## src/rtl/tia_h_pkg.sv

```systemverilog
// Shared horizontal-timing constants and types for the TIA line sequencer.
package tia_h_pkg;

    // Line is 57 counts of 4 color clocks each (228 clocks).
    localparam int unsigned H_COUNT_MAX = 56;
    localparam int unsigned SHS         = 4;   // set hsync
    localparam int unsigned RHS         = 8;   // reset hsync
    localparam int unsigned RHB         = 17;  // reset hblank, normal line
    localparam int unsigned LRHB        = 19;  // reset hblank, hmove-extended line

    typedef logic [5:0] count_t;
    typedef logic [1:0] phase_t;

    // Line counter successor with wrap at the end of the line.
    function automatic count_t next_count(input count_t c);
        return (c == count_t'(H_COUNT_MAX)) ? '0 : c + 6'd1;
    endfunction

endpackage

```

## src/rtl/tia_h_sequencer_if.sv

```systemverilog
// Strobe/status bundle between the CPU-side register decode and the sequencer.
interface tia_h_sequencer_if;
    import tia_h_pkg::*;

    logic   wsync_strobe;
    logic   rsync_strobe;
    logic   hmove_strobe;
    count_t count;
    phase_t phase;
    logic   hsync;
    logic   hblank;
    logic   hmove_blank;
    logic   rdy;
    logic   line_start;

    modport master (
        output wsync_strobe, rsync_strobe, hmove_strobe,
        input  count, phase, hsync, hblank, hmove_blank, rdy, line_start
    );

    modport slave (
        input  wsync_strobe, rsync_strobe, hmove_strobe,
        output count, phase, hsync, hblank, hmove_blank, rdy, line_start
    );

endinterface

```

## src/rtl/tia_h_phase.sv

```systemverilog
// Divide-by-4 color-clock phase counter; advance marks the last phase of a count.
module tia_h_phase
    import tia_h_pkg::*;
(
    input  logic   clock,
    input  logic   reset,
    input  logic   sync_clear,
    output phase_t phase,
    output logic   advance
);

    // Free-running phase, forced to 0 on a line resync.
    always_ff @(posedge clock or posedge reset) begin
        if (reset) begin
            phase <= '0;
        end else if (sync_clear) begin
            phase <= '0;
        end else begin
            phase <= phase + 2'd1;
        end
    end

    assign advance = (phase == 2'd3);

endmodule

```

## src/rtl/tia_h_sequencer.sv

```systemverilog
// Horizontal line sequencer: line counter, sync/blank decodes, WSYNC halt, RSYNC.
module tia_h_sequencer
    import tia_h_pkg::*;
(
    input  logic              clock,
    input  logic              reset,
    tia_h_sequencer_if.slave  bus
);

    logic   sync;
    logic   advance;
    logic   primed_q;
    phase_t phase;
    count_t count_q;
    count_t count_d;
    logic   hsync_q;
    logic   hblank_q;
    logic   hmove_blank_q;
    logic   rdy_q;
    logic   line_start_q;
    logic   enter_0;
    logic   enter_shs;
    logic   enter_rhs;
    logic   enter_rhb;
    logic   enter_lrhb;

    // The first edge after reset behaves like RSYNC so line_start marks the restart.
    assign sync = bus.rsync_strobe | ~primed_q;

    tia_h_phase u_phase (
        .clock      (clock),
        .reset      (reset),
        .sync_clear (sync),
        .phase      (phase),
        .advance    (advance)
    );

    assign count_d = advance ? next_count(count_q) : count_q;

    // Decode the edge on which the counter enters each timing point.
    always_comb begin
        enter_0    = advance && (count_d == '0);
        enter_shs  = advance && (count_d == count_t'(SHS));
        enter_rhs  = advance && (count_d == count_t'(RHS));
        enter_rhb  = advance && (count_d == count_t'(RHB));
        enter_lrhb = advance && (count_d == count_t'(LRHB));
    end

    // Counter and all registered line outputs.
    always_ff @(posedge clock or posedge reset) begin
        if (reset) begin
            primed_q      <= 1'b0;
            count_q       <= '0;
            hsync_q       <= 1'b0;
            hblank_q      <= 1'b1;
            hmove_blank_q <= 1'b0;
            rdy_q         <= 1'b1;
            line_start_q  <= 1'b0;
        end else if (sync) begin
            primed_q      <= 1'b1;
            count_q       <= '0;
            hsync_q       <= 1'b0;
            hblank_q      <= 1'b1;
            hmove_blank_q <= hmove_blank_q | bus.hmove_strobe;
            // A coincident WSYNC still halts until the following line.
            rdy_q         <= ~bus.wsync_strobe;
            line_start_q  <= 1'b1;
        end else begin
            count_q      <= count_d;
            line_start_q <= enter_0;

            if (enter_shs) begin
                hsync_q <= 1'b1;
            end else if (enter_rhs) begin
                hsync_q <= 1'b0;
            end

            if (enter_0) begin
                hblank_q <= 1'b1;
            end else if (enter_rhb && !hmove_blank_q) begin
                hblank_q <= 1'b0;
            end else if (enter_lrhb && hmove_blank_q) begin
                hblank_q <= 1'b0;
            end

            // A late HMOVE stays latched and extends the next line's blank instead.
            if (bus.hmove_strobe) begin
                hmove_blank_q <= 1'b1;
            end else if (enter_lrhb && hmove_blank_q) begin
                hmove_blank_q <= 1'b0;
            end

            if (bus.wsync_strobe) begin
                rdy_q <= 1'b0;
            end else if (enter_0) begin
                rdy_q <= 1'b1;
            end
        end
    end

    assign bus.count       = count_q;
    assign bus.phase       = phase;
    assign bus.hsync       = hsync_q;
    assign bus.hblank      = hblank_q;
    assign bus.hmove_blank = hmove_blank_q;
    assign bus.rdy         = rdy_q;
    assign bus.line_start  = line_start_q;

endmodule
```

## src/flat_wrapper.sv

```systemverilog
// flat-port wrapper written by rule: the top's interface ports become plain ports
module tia_h_sequencer_flat import tia_h_pkg::*;
  (clock, reset, bus_wsync_strobe, bus_rsync_strobe, bus_hmove_strobe, bus_count, bus_phase, bus_hsync, bus_hblank, bus_hmove_blank, bus_rdy, bus_line_start);
  tia_h_sequencer_if bus_i ();
  input  logic clock;
  input  logic reset;
  input wire logic [$bits(bus_i.wsync_strobe)-1:0] bus_wsync_strobe;
  input wire logic [$bits(bus_i.rsync_strobe)-1:0] bus_rsync_strobe;
  input wire logic [$bits(bus_i.hmove_strobe)-1:0] bus_hmove_strobe;
  output wire logic [$bits(bus_i.count)-1:0] bus_count;
  output wire logic [$bits(bus_i.phase)-1:0] bus_phase;
  output wire logic [$bits(bus_i.hsync)-1:0] bus_hsync;
  output wire logic [$bits(bus_i.hblank)-1:0] bus_hblank;
  output wire logic [$bits(bus_i.hmove_blank)-1:0] bus_hmove_blank;
  output wire logic [$bits(bus_i.rdy)-1:0] bus_rdy;
  output wire logic [$bits(bus_i.line_start)-1:0] bus_line_start;
  assign bus_i.wsync_strobe = bus_wsync_strobe;
  assign bus_i.rsync_strobe = bus_rsync_strobe;
  assign bus_i.hmove_strobe = bus_hmove_strobe;
  assign bus_count = bus_i.count;
  assign bus_phase = bus_i.phase;
  assign bus_hsync = bus_i.hsync;
  assign bus_hblank = bus_i.hblank;
  assign bus_hmove_blank = bus_i.hmove_blank;
  assign bus_rdy = bus_i.rdy;
  assign bus_line_start = bus_i.line_start;
  tia_h_sequencer u_core (.clock(clock), .reset(reset), .bus(bus_i));
endmodule
```

## config.mk

```make
export PLATFORM = ihp-sg13g2
export DESIGN_NAME = tia_h_sequencer_flat
export DESIGN_NICKNAME = d
export VERILOG_FILES = /design/src/rtl/tia_h_pkg.sv /design/src/rtl/tia_h_sequencer_if.sv /design/src/rtl/tia_h_phase.sv /design/src/rtl/tia_h_sequencer.sv /design/src/flat_wrapper.sv
export SDC_FILE = /design/constraint.sdc
export NUM_CORES = 1
export LEC_CHECK = 0
export BUFFER_PORTS_ARGS = -buffer_cell sg13g2_buf_1
export CAP_MARGIN = 20
export CORE_AREA = 20 20 83 86
export DETAILED_ROUTE_END_ITERATION = 7
export DIE_AREA = 0 0 103 106
export PLACE_DENSITY = 0.65
export SLEW_MARGIN = 20
export SYNTH_ARGS = -nofsm -noshare
export SYNTH_HDL_FRONTEND = slang
export SYNTH_HIERARCHICAL = 1
export SYNTH_SLANG_ARGS = --single-unit
```

## constraint.sdc

```tcl
create_clock -name clock -period 1.1 [get_ports clock]
set_input_delay 0.33 -clock clock [delete_from_list [all_inputs] [get_ports clock]]
set_output_delay 0.33 -clock clock [all_outputs]
set_load 0.03 [all_outputs]
```

## ihp-sg13g2_excerpts/config.mk

```make
# Excerpt of ihp-sg13g2/config.mk
# A value set with ?= is a default, which the design's own settings replace.
export DONT_USE_CELLS += \
sg13g2_lgcp_1 \
sg13g2_sighold \
sg13g2_slgcp_1 \
sg13g2_dfrbp_2
export IO_PLACER_V ?= Metal2
export IO_PLACER_H ?= Metal3
export MIN_ROUTING_LAYER    ?= Metal2
export MAX_ROUTING_LAYER    ?= Metal5
```

## ihp-sg13g2_excerpts/tech.lef

```lef
# Excerpt of ihp-sg13g2/lef/sg13g2_tech.lef
LAYER Metal2
  TYPE ROUTING ;
  DIRECTION VERTICAL ;
  PITCH 0.48 ;
  WIDTH 0.20 ;
END Metal2
LAYER Metal3
  TYPE ROUTING ;
  DIRECTION HORIZONTAL ;
  PITCH 0.42 ;
  WIDTH 0.20 ;
END Metal3
LAYER Metal4
  TYPE ROUTING ;
  DIRECTION VERTICAL ;
  PITCH 0.48 ;
  WIDTH 0.20 ;
END Metal4
LAYER Metal5
  TYPE ROUTING ;
  DIRECTION HORIZONTAL ;
  PITCH 0.42 ;
  WIDTH 0.20 ;
END Metal5
# Excerpt of ihp-sg13g2/lef/sg13g2_stdcell.lef
SITE CoreSite
  CLASS CORE ;
  SIZE 0.48 BY 3.78 ;
END CoreSite
```

## ihp-sg13g2_excerpts/setRC.tcl

```tcl
# Excerpt of ihp-sg13g2/setRC.tcl
# Resistance in kohm and capacitance in pF, per um of wire. Final timing uses extracted values instead.
set_layer_rc -layer Metal2 -resistance 2.53519E-03 -capacitance 1.69121E-04
set_layer_rc -layer Metal3 -resistance 1.54329E-03 -capacitance 1.82832E-04
set_layer_rc -layer Metal4 -resistance 6.31424E-04 -capacitance 1.66454E-04
set_layer_rc -layer Metal5 -resistance 6.84051E-04 -capacitance 8.57431E-05
set_wire_rc -signal -resistance 2.07259E-03 -capacitance 1.73072E-04
set_wire_rc -clock -resistance 2.48603E-03 -capacitance 1.44812E-04
```

## ihp-sg13g2_excerpts/cells.lib

```liberty
/* Excerpt of the cell library that the flow read, with its values unchanged. It holds, for a
   selection of cell families, the type with the most total area after synthesis of run 1. Some
   cells of the worst setup path after layout of run 1 are included. Delay tables are given for some
   arcs of that path, cut to the rows and columns near its slews and loads. The other tables are
   samples, cut to their first index points. Everything else is left out. */
/* ihp-sg13g2/lib/sg13g2_stdcell_typ_1p20V_25C.lib */
library (sg13g2_stdcell_typ_1p20V_25C) {
  delay_model : table_lookup;
  capacitive_load_unit (1,pf);
  leakage_power_unit : "1pW";
  time_unit : "1ns";
  voltage_unit : "1V";
  input_threshold_pct_fall : 50;
  input_threshold_pct_rise : 50;
  nom_temperature : 25;
  nom_voltage : 1.2;
  output_threshold_pct_fall : 50;
  output_threshold_pct_rise : 50;
  slew_lower_threshold_pct_fall : 20;
  slew_lower_threshold_pct_rise : 20;
  slew_upper_threshold_pct_fall : 80;
  slew_upper_threshold_pct_rise : 80;
  operating_conditions (sg13g2_stdcell_typ_1p20V_25C) {
    process : 1;
    temperature : 25;
    voltage : 1.2;
  }
  lu_table_template (TIMING_DELAY_7x7ds1) {
    variable_1 : input_net_transition;
    variable_2 : total_output_net_capacitance;
  }
  power_lut_template (passive_POWER_7x1ds1) {
    variable_1 : input_transition_time;
  }
  cell (sg13g2_buf_1) {
    area : 7.2576;
    pin (X) {
      direction : "output";
      function : "A";
      timing () {
        related_pin : "A";
        timing_sense : positive_unate;
        timing_type : combinational;
        cell_rise (TIMING_DELAY_7x7ds1) {
          index_1 ("0.0186, 0.0966, 0.174");
          index_2 ("0.001, 0.0234, 0.039");
          values ( \
            "0.0497009, 0.115315, 0.158891", \
            "0.0829743, 0.149228, 0.192875", \
            "0.103788, 0.170779, 0.214343" \
          );
        }
      }
    }
    pin (A) {
      direction : "input";
      capacitance : 0.00226339;
    }
  }
  cell (sg13g2_dfrbpq_1) {
    area : 48.9888;
    cell_leakage_power : 510.516;
    pin (Q) {
      direction : "output";
      function : "IQ";
      timing () {
        related_pin : "CLK";
        timing_sense : non_unate;
        timing_type : rising_edge;
        cell_rise (TIMING_DELAY_7x7ds1) {
          index_1 ("0.0186, 0.0966");
          index_2 ("0.0234, 0.039");
          values ( \
            "0.221556, 0.264872", \
            "0.259702, 0.303134" \
          );
        }
      }
    }
    pin (CLK) {
      direction : "input";
      capacitance : 0.00276968;
      internal_power () {
        rise_power (passive_POWER_7x1ds1) {
          index_1 ("0.0186, 0.0966, 0.174");
          values ( \
            "0.0110468, 0.0106605, 0.0106869" \
          );
        }
      }
    }
    pin (D) {
      direction : "input";
      capacitance : 0.00141962;
    }
    pin (RESET_B) {
      direction : "input";
      capacitance : 0.00508666;
    }
    ff (IQ,IQN) {
      clear : "RESET_B'";
      clocked_on : "CLK";
      next_state : "D";
    }
  }
  cell (sg13g2_inv_1) {
    area : 5.4432;
    cell_leakage_power : 63.0032;
    pin (Y) {
      direction : "output";
      function : "!(A)";
    }
    pin (A) {
      direction : "input";
      capacitance : 0.00286745;
    }
  }
  cell (sg13g2_nand3_1) {
    area : 9.072;
    cell_leakage_power : 87.1848;
    pin (Y) {
      direction : "output";
      function : "!(A*B*C)";
    }
    pin (A) {
      direction : "input";
      capacitance : 0.00287977;
    }
    pin (B) {
      direction : "input";
      capacitance : 0.00300949;
    }
    pin (C) {
      direction : "input";
      capacitance : 0.00297917;
    }
  }
  cell (sg13g2_nor2_1) {
    area : 7.2576;
    cell_leakage_power : 82.9235;
    pin (Y) {
      direction : "output";
      function : "!(A+B)";
    }
    pin (A) {
      direction : "input";
      capacitance : 0.00304068;
    }
    pin (B) {
      direction : "input";
      capacitance : 0.00291906;
    }
  }
  cell (sg13g2_xnor2_1) {
    area : 14.5152;
    cell_leakage_power : 194.767;
    pin (Y) {
      direction : "output";
      function : "!(A^B)";
    }
    pin (A) {
      direction : "input";
      capacitance : 0.00562179;
    }
    pin (B) {
      direction : "input";
      capacitance : 0.00508831;
    }
  }
}
```

Word-level counts from Yosys, hierarchy flattened. Index checks and enable logic that the tools add are counted. Widths: inputs -> output; s select.

Bits in latches: 0. Logic and storage cells: 50. Output and inout port bits: 13. Memory bits (read-only): 0. Bits in writable memories: 0. Register bits after elaboration: 14. Memories: 0. Bits of input ports: 5.

Shift-type cells: 0. $mul: 0. Reduce and logical (&&, ||, !) cells: 13. $lt $le $gt $ge: 0. Muxes and demuxes: 17. Add/sub/neg operators: 2. Equality and inequality tests: 6. Bitwise logic cells: 4. Divide/modulo/power cells: 0.

Operators by type and width (count): $mux 6 (3); $mux 1 (13); $eq 6x5->1 const B (2); $reduce_bool 3->1 (3); $logic_and 1x1->1 (7); $add 6x1->6 const B (1); $eq 6x3->1 const B (1); $eq 6x4->1 const B (1); $eq 6x6->1 const B (1); $logic_not 6->1 (1); $reduce_bool 4->1 (1); $add 2x1->2 const B (1); $eq 2x2->1 const B (1); $mux 2 (1); $not 1->1 (2); $or 1x1->1 (2); $logic_not 1->1 (1).

Longest topological paths before layout. Gate-level depths: netlist of run 1.

Depth after elaboration: 10. Gate-level depth with buffers: 6. Gate-level depth less buffers: 5.

Modules after synthesis. The synthesis of run 1 kept the hierarchy.

Modules (own cells, without submodules): tia_h_sequencer (cells each 70, area each 1157.6 sq um, times used 1); tia_h_phase (cells each 7, area each 141.5 sq um, times used 1).

Worst setup path after synthesis of run 1. No wires, ideal clock.

Path kind: reg-to-reg. From: reg u_core.count_q[1] (netlist: u_core/bus.count[1]). To: reg u_core.rdy_q (netlist: u_core/bus.rdy). Path buffers: 0. Cell stages (with the launch flop): 6. Clock period less this slack: 1064 ps. Setup slack: 36 ps. Arrival: 937 ps. Path through: dfrbpq_1 > and2_1 > nand4_1 > nor2_1 > a21o_2 > o21ai_1.

Longest elaborated chain between the ends: 6. Elaborated cells between the ends (all ways): 7. Classes of those cells: add/sub (1); eq/ne (1); mux (2); reduce/logical (3).

Ends and longest elaborated chain: start: declaration (line tia_h_sequencer.sv:14) `count_t count_q;`; start signal: assignment (line tia_h_sequencer.sv:69) `count_q <= count_d;`; $add 6x1->6 / $eq 6x6->1 (equally long branches) (line tia_h_pkg.sv:16) `return (c == count_t'(H_COUNT_MAX)) ? '0 : c + 6'd1;`; $mux 6 (line tia_h_pkg.sv:16); $mux 6 (*) (line tia_h_sequencer.sv:38) `assign count_d = advance ? next_count(count_q) : count_q;`; $logic_not 6->1 (*) (line tia_h_sequencer.sv:42) `enter_0 = advance && (count_d == '0);`; $logic_and 1x1->1 (*) (line tia_h_sequencer.sv:42); $reduce_bool 3->1 (no line) (*); end signal: assignment (line tia_h_sequencer.sv:66) `rdy_q <= ~bus.wsync_strobe;`; end: declaration (line tia_h_sequencer.sv:19) `logic rdy_q;`.

Every way passes the cells marked *; elsewhere a longest branch is shown, timed or not. A chain may end at the register's enable or synchronous reset.

Final worst setup path of run 1.
From: reg u_core.count_q[1] (netlist: u_core/bus.count[1]). To: out bus_count[1].

RTL lines: end: declaration (line flat_wrapper.sv:10) `output wire logic [$bits(bus_i.count)-1:0] bus_count;`.

No word-level cell between the ends.

The excerpt's cells in the synthesized netlist of run 1.
Cells by type: dfrbpq_1 (count 14, area of all instances 685.8 sq um); nor2_1 (count 11, area of all instances 79.8 sq um); xnor2_1 (count 5, area of all instances 72.6 sq um); inv_1 (count 9, area of all instances 49.0 sq um); nand3_1 (count 4, area of all instances 36.3 sq um); other types (20) (count 34, area of all instances 375.6 sq um); all cells (count 77, area of all instances 1299.1 sq um).

Slew, load and delay along the final worst setup path of run 1. Extracted parasitics: loads include the wires, and delays are computed at the effective capacitance, not at the whole load.

Path kind: reg-to-output. Clock arrival at the launching flip-flop: 0.1722 ns.

Arcs: dfrbpq_1 (arc CLK->Q, edge in and out rise->rise, wire delay to the input 0.0000 ns, slew at the input 0.0752 ns, load 0.0256 pF, cell delay 0.2551 ns); buf_1 (arc A->X, edge in and out rise->rise, wire delay to the input 0.0003 ns, slew at the input 0.1096 ns, load 0.0131 pF, cell delay 0.1223 ns); buf_1 (arc A->X, edge in and out rise->rise, wire delay to the input 0.0002 ns, slew at the input 0.0632 ns, load 0.0330 pF, cell delay 0.1612 ns).

Arrival: 0.7117 ns. Required time: 0.7700 ns. Setup slack: 0.0583 ns.

==> flow_metrics.tcl, run 1 <==
set metrics [dict create \
    grt_pass1_wl_mm 3.68 \
    grt_pass1_vias 605 \
    ir_drop_v 0.00345 \
    ys_ff_latch 14 \
    metal3WireLength_mm 1.01 \
    wirelength_mm 2.37 \
    synth-warning-count 5 \
    clk_pin_slew_ps 80 \
    synth_cells 77 \
    layout.nets 114 \
    netlist_area_sq_mm 0.00130 \
    drive_above_1_share 0.112 \
    reg2reg_from "u_core/u_phase/phase[0]$_DFF_PP0_" \
    worst-endpoint-required_ps 770 \
    crit_type "flip-flop to output pin" \
    drt_iter0_drc 23 \
    htreeDepth 1 \
    drv_fanout 0 \
    hp-start "u_core/bus.hblank$_DFFE_PP1P_" \
    holdPathEnd "u_core/bus.hblank$_DFFE_PP1P_" \
    die_area_sq_mm 0.0109 \
    finClkSkew_ps 3.24 \
    worstPathCellList "buf_1, buf_1" \
    maxCapViolCount 0 \
    start_util 0.344 \
    grt-ovfl-total 0 \
    rrSetupSlack_ps 70 \
    track_usage 0.0306 \
    worst_pin_slew_ps 192 \
    num_tap_cells 0 \
    synth_top_area_cell "dfrbpq_1" \
    area_growth_syn_to_layout_pct 18.6 \
    cts_buffers 3 \
    setup_slack_ps 58.3 \
    synth_area_leaders "dfrbpq_1 (53%), nor2_1 (6.1%), xnor2_1 (5.6%)" \
    die_h_microns 106 \
    clockRootBuffer "buf_2" \
    status "complete, no violations" \
    p_leak_uw 0.143 \
    crit_slowest_cell "dfrbpq_1" \
    yosysTopAreaCellShare 0.528 \
    end_kind "output pin" \
    avgViaCountPerCell 5.38 \
    antenna_found_initial 0 \
    metal2_length_mm 1.34 \
    setup_viol 0 \
    gp_congestion 0.493 \
    post-dp-hpwl_mm 1.87 \
    path_max_fanout 5 \
    fmax_ghz 0.960 \
    pwr_density_cell_mw_per_mm2 571 \
    synth-main-ff-cell "dfrbpq_1" \
    crit_family "buffers and inverters" \
    fin_tns_setup_ps 0 \
    core_sq_mm 0.00377 \
    wl_metal4_microns 17 \
    grt_max_degree 9 \
    fin_crit_sh 0.947 \
    antenna_cells 0 \
    crit_top_cell "buf_1" \
    cts_tree "done" \
    start_kind "flip-flop" \
    pre_cts_ws_ps 11.6 \
    syn_area_per_cell_sq_um 16.9 \
    cp.arrival_ps 710 \
    synth-seq-area-share 0.528 \
    clk-insertion-delay-late_ps 180 \
    whs_ps 296 \
    cp.depth 2 \
    critPathMaxStageDelay_ps 260 \
    relSlewSlack 0.924 \
    rows 16 \
    die_w_microns 103 \
    hold_depth 2 \
    finalMaxSlewViolations 0 \
    ant_nets 0 \
    io_pins 18 \
    wire_per_inst_microns 22.1 \
    clk_path_buf_depth 2 \
    r2r_end "u_core/bus.rdy$_DFFE_PP1P_" \
    hp-class "flip-flop to flip-flop" \
    vias 576 \
    synth_fp_nets 82 \
    rsz0062_at_grt "false" \
    portBuffers 17 \
    p_total_uw 880 \
    rr_worst_depth 5 \
    crit_buf_inv 2 \
    drt-pass1-iter-count 4 \
    drc 0 \
    finalHoldViolCount 0 \
    cts_sinks 14 \
    ys_types 25 \
    fin_crit_ps 1040 \
]
[routing by layer]
metal,track usage,part of all wire,up-vias
Metal5,0,0,-
Metal4,0,0.0072,0
Metal3,0.0461,0.43,4
Metal2,0.0818,0.57,249
Metal1,-,-,323
[cells in the final DEF, fill, tap and decap left out, drive strengths merged]
| cell | Yosys | routed |
|---|---|---|
| nor2 | 11 | 11 |
| tiehi | 1 | 1 |
| nor2b | 1 | 1 |
| a21oi | 3 | 3 |
| nand3 | 4 | 4 |
| dfrbpq | 14 | 14 |
| buf | 1 | 31 |
| a21o | 3 | 3 |
| o21ai | 3 | 3 |
| or3 | 2 | 2 |
| nand2 | 4 | 4 |
| xnor2 | 5 | 5 |
| nor4 | 2 | 2 |
| inv | 9 | 9 |
| xor2 | 3 | 3 |
| nor3 | 2 | 2 |
| and4 | 1 | 1 |
| nand2b | 2 | 2 |
| nand3b | 1 | 1 |
| and2 | 2 | 2 |
| or2 | 1 | 1 |
| nand4 | 2 | 2 |
[cell usage after synthesis (2+ instances only)]
| cell type | count |
|---|---|
| inv_1 | 9 |
| nand3_1 | 4 |
| a21oi_1 | 3 |
| dfrbpq_1 | 14 |
| nand4_1 | 2 |
| xor2_1 | 3 |
| nand2_1 | 4 |
| a21o_1 | 2 |
| xnor2_1 | 5 |
| o21ai_1 | 3 |
| and2_1 | 2 |
| nand2b_1 | 2 |
| nor2_1 | 11 |
| nor4_1 | 2 |
[timing repair]
item | 4_1_cts | 5_1_grt
endpoints found under the setup margin | 0 | 7
hold buffers | 0 | 0
resized for setup | 0 | 4
setup buffers | 0 | 1
hold endpoints to repair | 0 | 0
[worst max path at each step]
stage / from / end / slack (ps)
global route: u_core/bus.count[5]$_DFF_PP0_ / bus_count[5] / 1
finish: u_core/bus.count[1]$_DFF_PP0_ / bus_count[1] / 60
CTS: u_core/u_phase/phase[0]$_DFF_PP0_ / u_core/bus.hmove_blank$_DFFE_PP0P_ / 0.2
floorplan: u_core/bus.count[1]$_DFF_PP0_ / u_core/bus.rdy$_DFFE_PP1P_ / 40
global placement: u_core/u_phase/phase[0]$_DFF_PP0_ / u_core/bus.hmove_blank$_DFFE_PP0P_ / 50
detailed placement: u_core/u_phase/phase[0]$_DFF_PP0_ / u_core/bus.hmove_blank$_DFFE_PP0P_ / 10
[where the power goes]
| group | switching, uW | internal (uW) |
|---|---|---|
| Combinational | 26.5 | 14.6 |
| Clock | 101 | 55.1 |
| Sequential | 3.09 | 679 |
[worst register-to-register path: stages (launching register included)]
cell and delay (ps):
dfrbpq_1 240, and2_2 180, nand4_1 160, nor2_1 130, a21o_2 150, o21ai_1 60
[state kept, by name, indices dropped and copies added, names as in the netlist]
signal	cells
u_core/bus.count	6
u_core/bus.hblank	1
u_core/bus.hmove_blank	1
u_core/bus.hsync	1
u_core/bus.line_start	1
u_core/bus.rdy	1
u_core/primed_q	1
u_core/u_phase/phase	2
[kinds of logic (layout without fill, tap and decap cells)]
group | after synthesis | count (layout) | share of synthesized area
compound gates | 9 | 9 | 0.0726
xor+xnor | 8 | 8 | 0.0894
buf+inv | 10 | 40 | 0.0559
other cells | 1 | 1 | 0.00559
flops | 14 | 14 | 0.528
simple gates | 35 | 35 | 0.249
[per-stage QoR]
stage,cell area [sq um],instances,utilization
final,1540,107,0.408
after detailed placement,1490,103,0.395
after global routing,1540,107,0.408
after CTS,1520,106,0.402
after floorplan,1300,77,-
after global placement,1490,103,0.395
[area by class of cell]
| cell class | count | area, sq um |
|---|---|---|
| fillers | 246 | 2230 |
| flip-flops and latches | 14 | 688 |
| multi-input cells | 52 | 546 |
| repair buffers | 28 | 223 |
| inverters | 9 | 49.0 |
| clock buffers | 3 | 27.2 |
| tie cells | 1 | 7.26 |
Note: power is estimated with default switching activity, not from simulation.
==> run 2: changes to the inputs <==
==> constraint.sdc (replaced) <==
create_clock -name clock -period 1.1 [get_ports clock]
set_input_delay 0.055 -clock clock [delete_from_list [all_inputs] [get_ports clock]]
set_output_delay 0.055 -clock clock [all_outputs]
set_load 0.03 [all_outputs]
==> run 2 against run 1 <==
Design area down 1.1%. Critical path depth is 4 higher. Clock power shrank 3%. Final cell count decreased by 0.93%. Register-to-register slack is essentially flat. Count of clock-buffer cells in the layout stayed put. Largest power group unchanged. Flip-flop and latch count unchanged. Non-clock buffer count decreased by 1. Hold slack worse by 270 ps. Power down 1.2%. Critical endpoint is now u_core/bus.hsync$_DFFE_PP0P_. Fmax increased by 2.1%.
==> flow_metrics.tcl, run 2 (synthesized netlist as in run 1, its figures left out) <==
set metrics [dict create \
    status "complete, no violations" \
    drv_fanout 0 \
    die_area_sq_mm 0.0109 \
    rsz0062_at_grt "false" \
    maxCapViolCount 0 \
    p_int_uw 746 \
    hp-class "input port to flip-flop" \
    wire_per_inst_microns 21.6 \
    final_common_cell "buf_1" \
    track_usage 0.0321 \
    drt_iter0_drc 40 \
    rows 16 \
    fin_tns_setup_ps 0 \
    layout.nets 113 \
    startpoint "u_core/bus.count[2]$_DFF_PP0_" \
    cp.arrival_ps 1080 \
    portBuffers 17 \
    clkPwrFrac 0.174 \
    gp_congestion 0.505 \
    ir_drop_v 0.00331 \
    cts_tree "done" \
    post-dp-hpwl_mm 1.83 \
    pwr-share-comb 0.042 \
    p_leak_uw 0.144 \
    p_total_uw 870 \
    wirelength_mm 2.29 \
    path_max_fanout 8 \
    relSlewSlack 0.909 \
    grt-ovfl-total 0 \
    start_kind "flip-flop" \
    grt_max_degree 9 \
    setup_viol 0 \
    clk-insertion-delay-late_ps 170 \
    fmax_ghz 0.980 \
    drt-pass1-iter-count 4 \
    reg2reg_from "u_core/bus.count[2]$_DFF_PP0_" \
    worst-endpoint-required_ps 1160 \
    core_sq_mm 0.00377 \
    clockRootBuffer "buf_2" \
    io_pins 18 \
    final_util 0.404 \
    finalHoldViolCount 0 \
    area_growth_syn_to_layout_pct 17.3 \
    switchingPower_uw 124 \
    vias 600 \
    drive_above_1_share 0.0943 \
    cts_sinks 14 \
    fin_crit_ps 1020 \
    avgViaCountPerCell 5.66 \
    rrSetupSlack_ps 80 \
    num_tap_cells 0 \
    drc 0 \
    largest_reg_flops 6 \
    clk_path_buf_depth 2 \
    grt_pass1_vias 645 \
    pwr_density_cell_mw_per_mm2 571 \
    die_w_microns 103 \
    die_h_microns 106 \
    end_kind "flip-flop" \
    pre_cts_ws_ps 52.0 \
    r2r_end "u_core/bus.hsync$_DFFE_PP0P_" \
    setup_slack_ps 79.5 \
    crit_type "flip-flop to flip-flop" \
    finalMaxSlewViolations 0 \
    cts_buffers 3 \
    pwr-share-seq 0.784 \
    fin_crit_sh 0.928 \
    start_util 0.344 \
    rr_worst_depth 6 \
    grt_pass1_wl_mm 3.84 \
    swShare 0.142 \
    worst_pin_slew_ps 228 \
    crit_end "u_core/bus.hsync$_DFFE_PP0P_" \
    layout_common_cells "buf_1 (26), dfrbpq_1 (14), nor2_1 (11)" \
    ant_nets 0 \
    antenna_found_initial 0 \
    clk_pin_slew_ps 80 \
    antenna_cells 0 \
    finClkSkew_ps 4.15 \
    htreeDepth 1 \
]
[run 2: power by group through the flow]
stage / Sequential, uW / Clock (uW) / Combinational (uW)
finish: 682 / 152 / 36.2
detailed placement: 696 / 0 / 37.0
global route: 680 / 178 / 40.6
CTS: 681 / 160 / 37.2
floorplan: 701 / 0 / 17.6
global placement: 696 / 0 / 36.6
[run 2: cell type report]
cell class / count / area [sq um]
multi-input cells: 52 / 557
inverters: 9 / 49.0
tie cells: 1 / 7.26
repair buffers: 27 / 198
flip-flops and latches: 14 / 686
fillers: 247 / 2250
clock buffers: 3 / 27.2
[run 2: per-stage QoR]
step           hold WS, ps  cells  instance area, sq um
2_1_floorplan          148     77                  1300
3_3_place_gp           208    102                  1470
3_5_place_dp           213    102                  1470
4_1_cts               18.7    105                  1490
5_1_grt               11.7    106                  1520
6_report              30.0    106                  1520
[run 2: routing by layer]
metal	global-route usage	up-vias	routed length, microns
Metal1	-	322	-
Metal2	0.0814	264	1200
Metal3	0.0513	14	1010
Metal4	0	0	70
Metal5	0	-	0
[run 2: what timing repair did]
item,in CTS,in global routing
setup endpoints to repair,0,5
resized for setup,0,3
setup buffers,0,1
hold buffers,0,0
[run 2: critical path: stages, from the launching register on]
cell,delay (ps)
dfrbpq_1,220
buf_2,140
nand4_1,120
a21oi_1,90
or3_1,110
and4_1,170
o21ai_1,60
[run 2: worst min path at each step]
stage | slack (ps) | cells after the start | endpoint | startpoint
5_1_grt | 10 | 2 | u_core/bus.hmove_blank$_DFFE_PP0P_ | bus_hmove_strobe
6_report | 30 | 3 | u_core/bus.rdy$_DFFE_PP1P_ | bus_wsync_strobe
3_5_place_dp | 210 | 2 | u_core/bus.hmove_blank$_DFFE_PP0P_ | bus_hmove_strobe
4_1_cts | 20 | 2 | u_core/bus.hmove_blank$_DFFE_PP0P_ | bus_hmove_strobe
2_1_floorplan | 150 | 2 | u_core/bus.rdy$_DFFE_PP1P_ | bus_wsync_strobe
3_3_place_gp | 210 | 3 | u_core/bus.rdy$_DFFE_PP1P_ | bus_wsync_strobe
==> run 3: changes to the inputs <==
ABC_AREA = 1   (was not set)
PLACE_DENSITY = 0.68   (was 0.65)
==> run 3 against run 2 <==
The run now ends with negative setup slack unresolved. Wire length rose by 24%. Setup slack lost 110 ps. Sequential share of layout area decreased by 6.9 points.
==> flow_metrics.tcl, run 3 <==
set metrics [dict create \
    status "complete, but fails checks" \
    violations "negative setup slack" \
    fin_crit_sh 1.02 \
    placed_cell_area_sq_mm 0.00162 \
    start_kind "flip-flop" \
    htreeDepth 1 \
    vias 759 \
    end_kind "flip-flop" \
    synth_cells 101 \
    fin_crit_ps 1130 \
    layout.nets 155 \
    setup_viol 2 \
    synth-main-ff-cell "dfrbpq_1" \
    finalMaxSlewViolations 0 \
    stdcell_area_sq_mm 0.00182 \
    clockRootBuffer "buf_2" \
    crit_type "flip-flop to flip-flop" \
    cts_sinks 14 \
    drt_iter0_drc 41 \
    path_max_fanout 4 \
    die_h_microns 106 \
    yosysTopAreaCellShare 0.490 \
    layout_common_cells "buf_1 (40), nand2_1 (19), inv_1 (12)" \
    cts-hold-fix-buffers 0 \
    hp-class "input port to flip-flop" \
    die_area_sq_mm 0.0109 \
    portBuffers 17 \
    pwr_density_cell_mw_per_mm2 491 \
    finalHoldViolCount 0 \
    reg2reg_from "u_core/u_phase/phase[0]$_DFF_PP0_" \
    cts_tree "done" \
    final_common_cell "buf_1" \
    startpoint "u_core/u_phase/phase[0]$_DFF_PP0_" \
    r2r_end "u_core/bus.hmove_blank$_DFFE_PP0P_" \
    core_sq_mm 0.00377 \
    start_util 0.371 \
    relSlewSlack 0.938 \
    whs_ps 21.9 \
    avgViaCountPerCell 5.09 \
    hp-start "bus_hmove_strobe" \
    track_usage 0.0381 \
    num_tap_cells 0 \
    p_leak_uw 0.127 \
    drt-pass1-iter-count 4 \
    rows 16 \
    wirelength_mm 2.83 \
    clk_pin_slew_ps 80 \
    io_pins 18 \
    clk_path_buf_depth 2 \
    wire_per_inst_microns 19.0 \
    synth-warning-count 5 \
    syn_area_per_cell_sq_um 13.9 \
    fmax_ghz 0.887 \
    ant_nets 0 \
    cts_buffers 3 \
    grt_max_degree 9 \
    synth_area_leaders "dfrbpq_1 (49%), nand2_1 (11%), nor2_1 (6.2%)" \
    ys_ff_latch 14 \
    rrSetupSlack_ps -30 \
    grt_pass1_wl_mm 4.47 \
    gp_congestion 0.504 \
    drc 0 \
    synth.most_common_cell "nand2_1" \
    netlist_area_sq_mm 0.00140 \
    die_w_microns 103 \
    post-dp-hpwl_mm 2.23 \
    finClkSkew_ps 0.757 \
    dp_cells 130 \
    antenna_cells 0 \
    cp.arrival_ps 1200 \
    drive_above_1_share 0.235 \
    ys_types 18 \
    drv_fanout 0 \
    layoutNonFillerInstCount 149 \
    largest_reg_flops 6 \
    clk-insertion-delay-late_ps 180 \
    rsz0062_at_grt "true" \
    antenna_found_initial 0 \
    setup_slack_ps -26.9 \
    crit_end "u_core/bus.hmove_blank$_DFFE_PP0P_" \
    synth-seq-area-share 0.490 \
    worst-endpoint-required_ps 1170 \
    area_growth_syn_to_layout_pct 29.8 \
    synth_top_area_cell "dfrbpq_1" \
    worst_pin_slew_ps 155 \
    rr_worst_depth 13 \
    maxCapViolCount 0 \
    grt-ovfl-total 0 \
    grt_pass1_vias 733 \
    synth_fp_nets 106 \
    ir_drop_v 0.00298 \
    synth_common_cells "nand2_1 (22), dfrbpq_1 (14), inv_1 (13)" \
]
run 3: cell types whose count changed after synthesis, moves of 3 or more:
cell	change
nor2b_1	+3
nand2_1	+18
inv_1	+4
xor2_1	-3
xnor2_1	-5
nor2_2	+5
nand2_2	+4
nand3_1	+4
run 3: area by class of cell:
cell class	instances	area (sq um)
clock buffer	4	34.5
inverter	16	105
tie	1	7.26
sequential	14	693
timing repair buffer	44	334
multi-input combinational	70	644
fill	241	1960
run 3: worst min path at each step:
| stage | slack [ps] | to | depth (start not counted) |
|---|---|---|---|
| after CTS | 10 | u_core/bus.hmove_blank$_DFFE_PP0P_ | 3 |
| after global placement | 210 | u_core/bus.hmove_blank$_DFFE_PP0P_ | 3 |
| final | 20 | u_core/bus.hmove_blank$_DFFE_PP0P_ | 3 |
| after floorplan | 150 | u_core/bus.rdy$_DFFE_PP1P_ | 2 |
| after detailed placement | 210 | u_core/bus.rdy$_DFFE_PP1P_ | 3 |
| after global routing | 3 | u_core/bus.hmove_blank$_DFFE_PP0P_ | 3 |
run 3: logic make-up (layout without fill, tap and decap cells):
group | after synthesis | after routing | share of synthesized area
DFF | 14 | 14 | 0.490
other | 1 | 1 | 0.00518
buffers and inverters | 16 | 64 | 0.0687
AOI/OAI and AO/OA | 4 | 4 | 0.0259
and+or+nand+nor | 66 | 66 | 0.411
run 3: critical path, cell delays in order (launching register included):
cell      delay, ps
dfrbpq_2        210
nand2_2          70
inv_4            40
inv_4            30
nor3_2          100
nand3_1         130
buf_1           100
buf_1            60
nand4_1          40
buf_2            90
nor2_2           30
nand2_1          30
nand2_1          50
nand2_1          30
run 3: metrics by stage:
stage | TNS (ps) | power (uW) | util | setup WS [ps]
floorplan | -18.4 | 722 | - | -14.6
global route | -440 | 922 | 0.482 | -153
finish | -38.1 | 892 | 0.482 | -26.9
global placement | 0 | 737 | 0.430 | 13.5
detailed placement | -97.6 | 738 | 0.430 | -52.4
CTS | -105 | 902 | 0.456 | -51.3
run 3: repair_timing:
action | 4_1_cts | 5_1_grt
setup buffers | 8 | 9
pin swaps | 6 | 15
setup endpoints to repair | 3 | 7
resized for setup | 1 | 10
run 3: power breakdown:
group	total (uW)	internal, uW	switching [uW]
Sequential	683	681	2.07
Clock	168	65.1	103
Combinational	41.9	12.5	29.4
run 3: routing by layer:
| layer | track usage | part of all wire | routed length (microns) |
|---|---|---|---|
| Metal5 | 0 | 0 | 0 |
| Metal4 | 0.00138 | 0.055 | 156 |
| Metal3 | 0.0467 | 0.35 | 982 |
| Metal2 | 0.115 | 0.60 | 1690 |
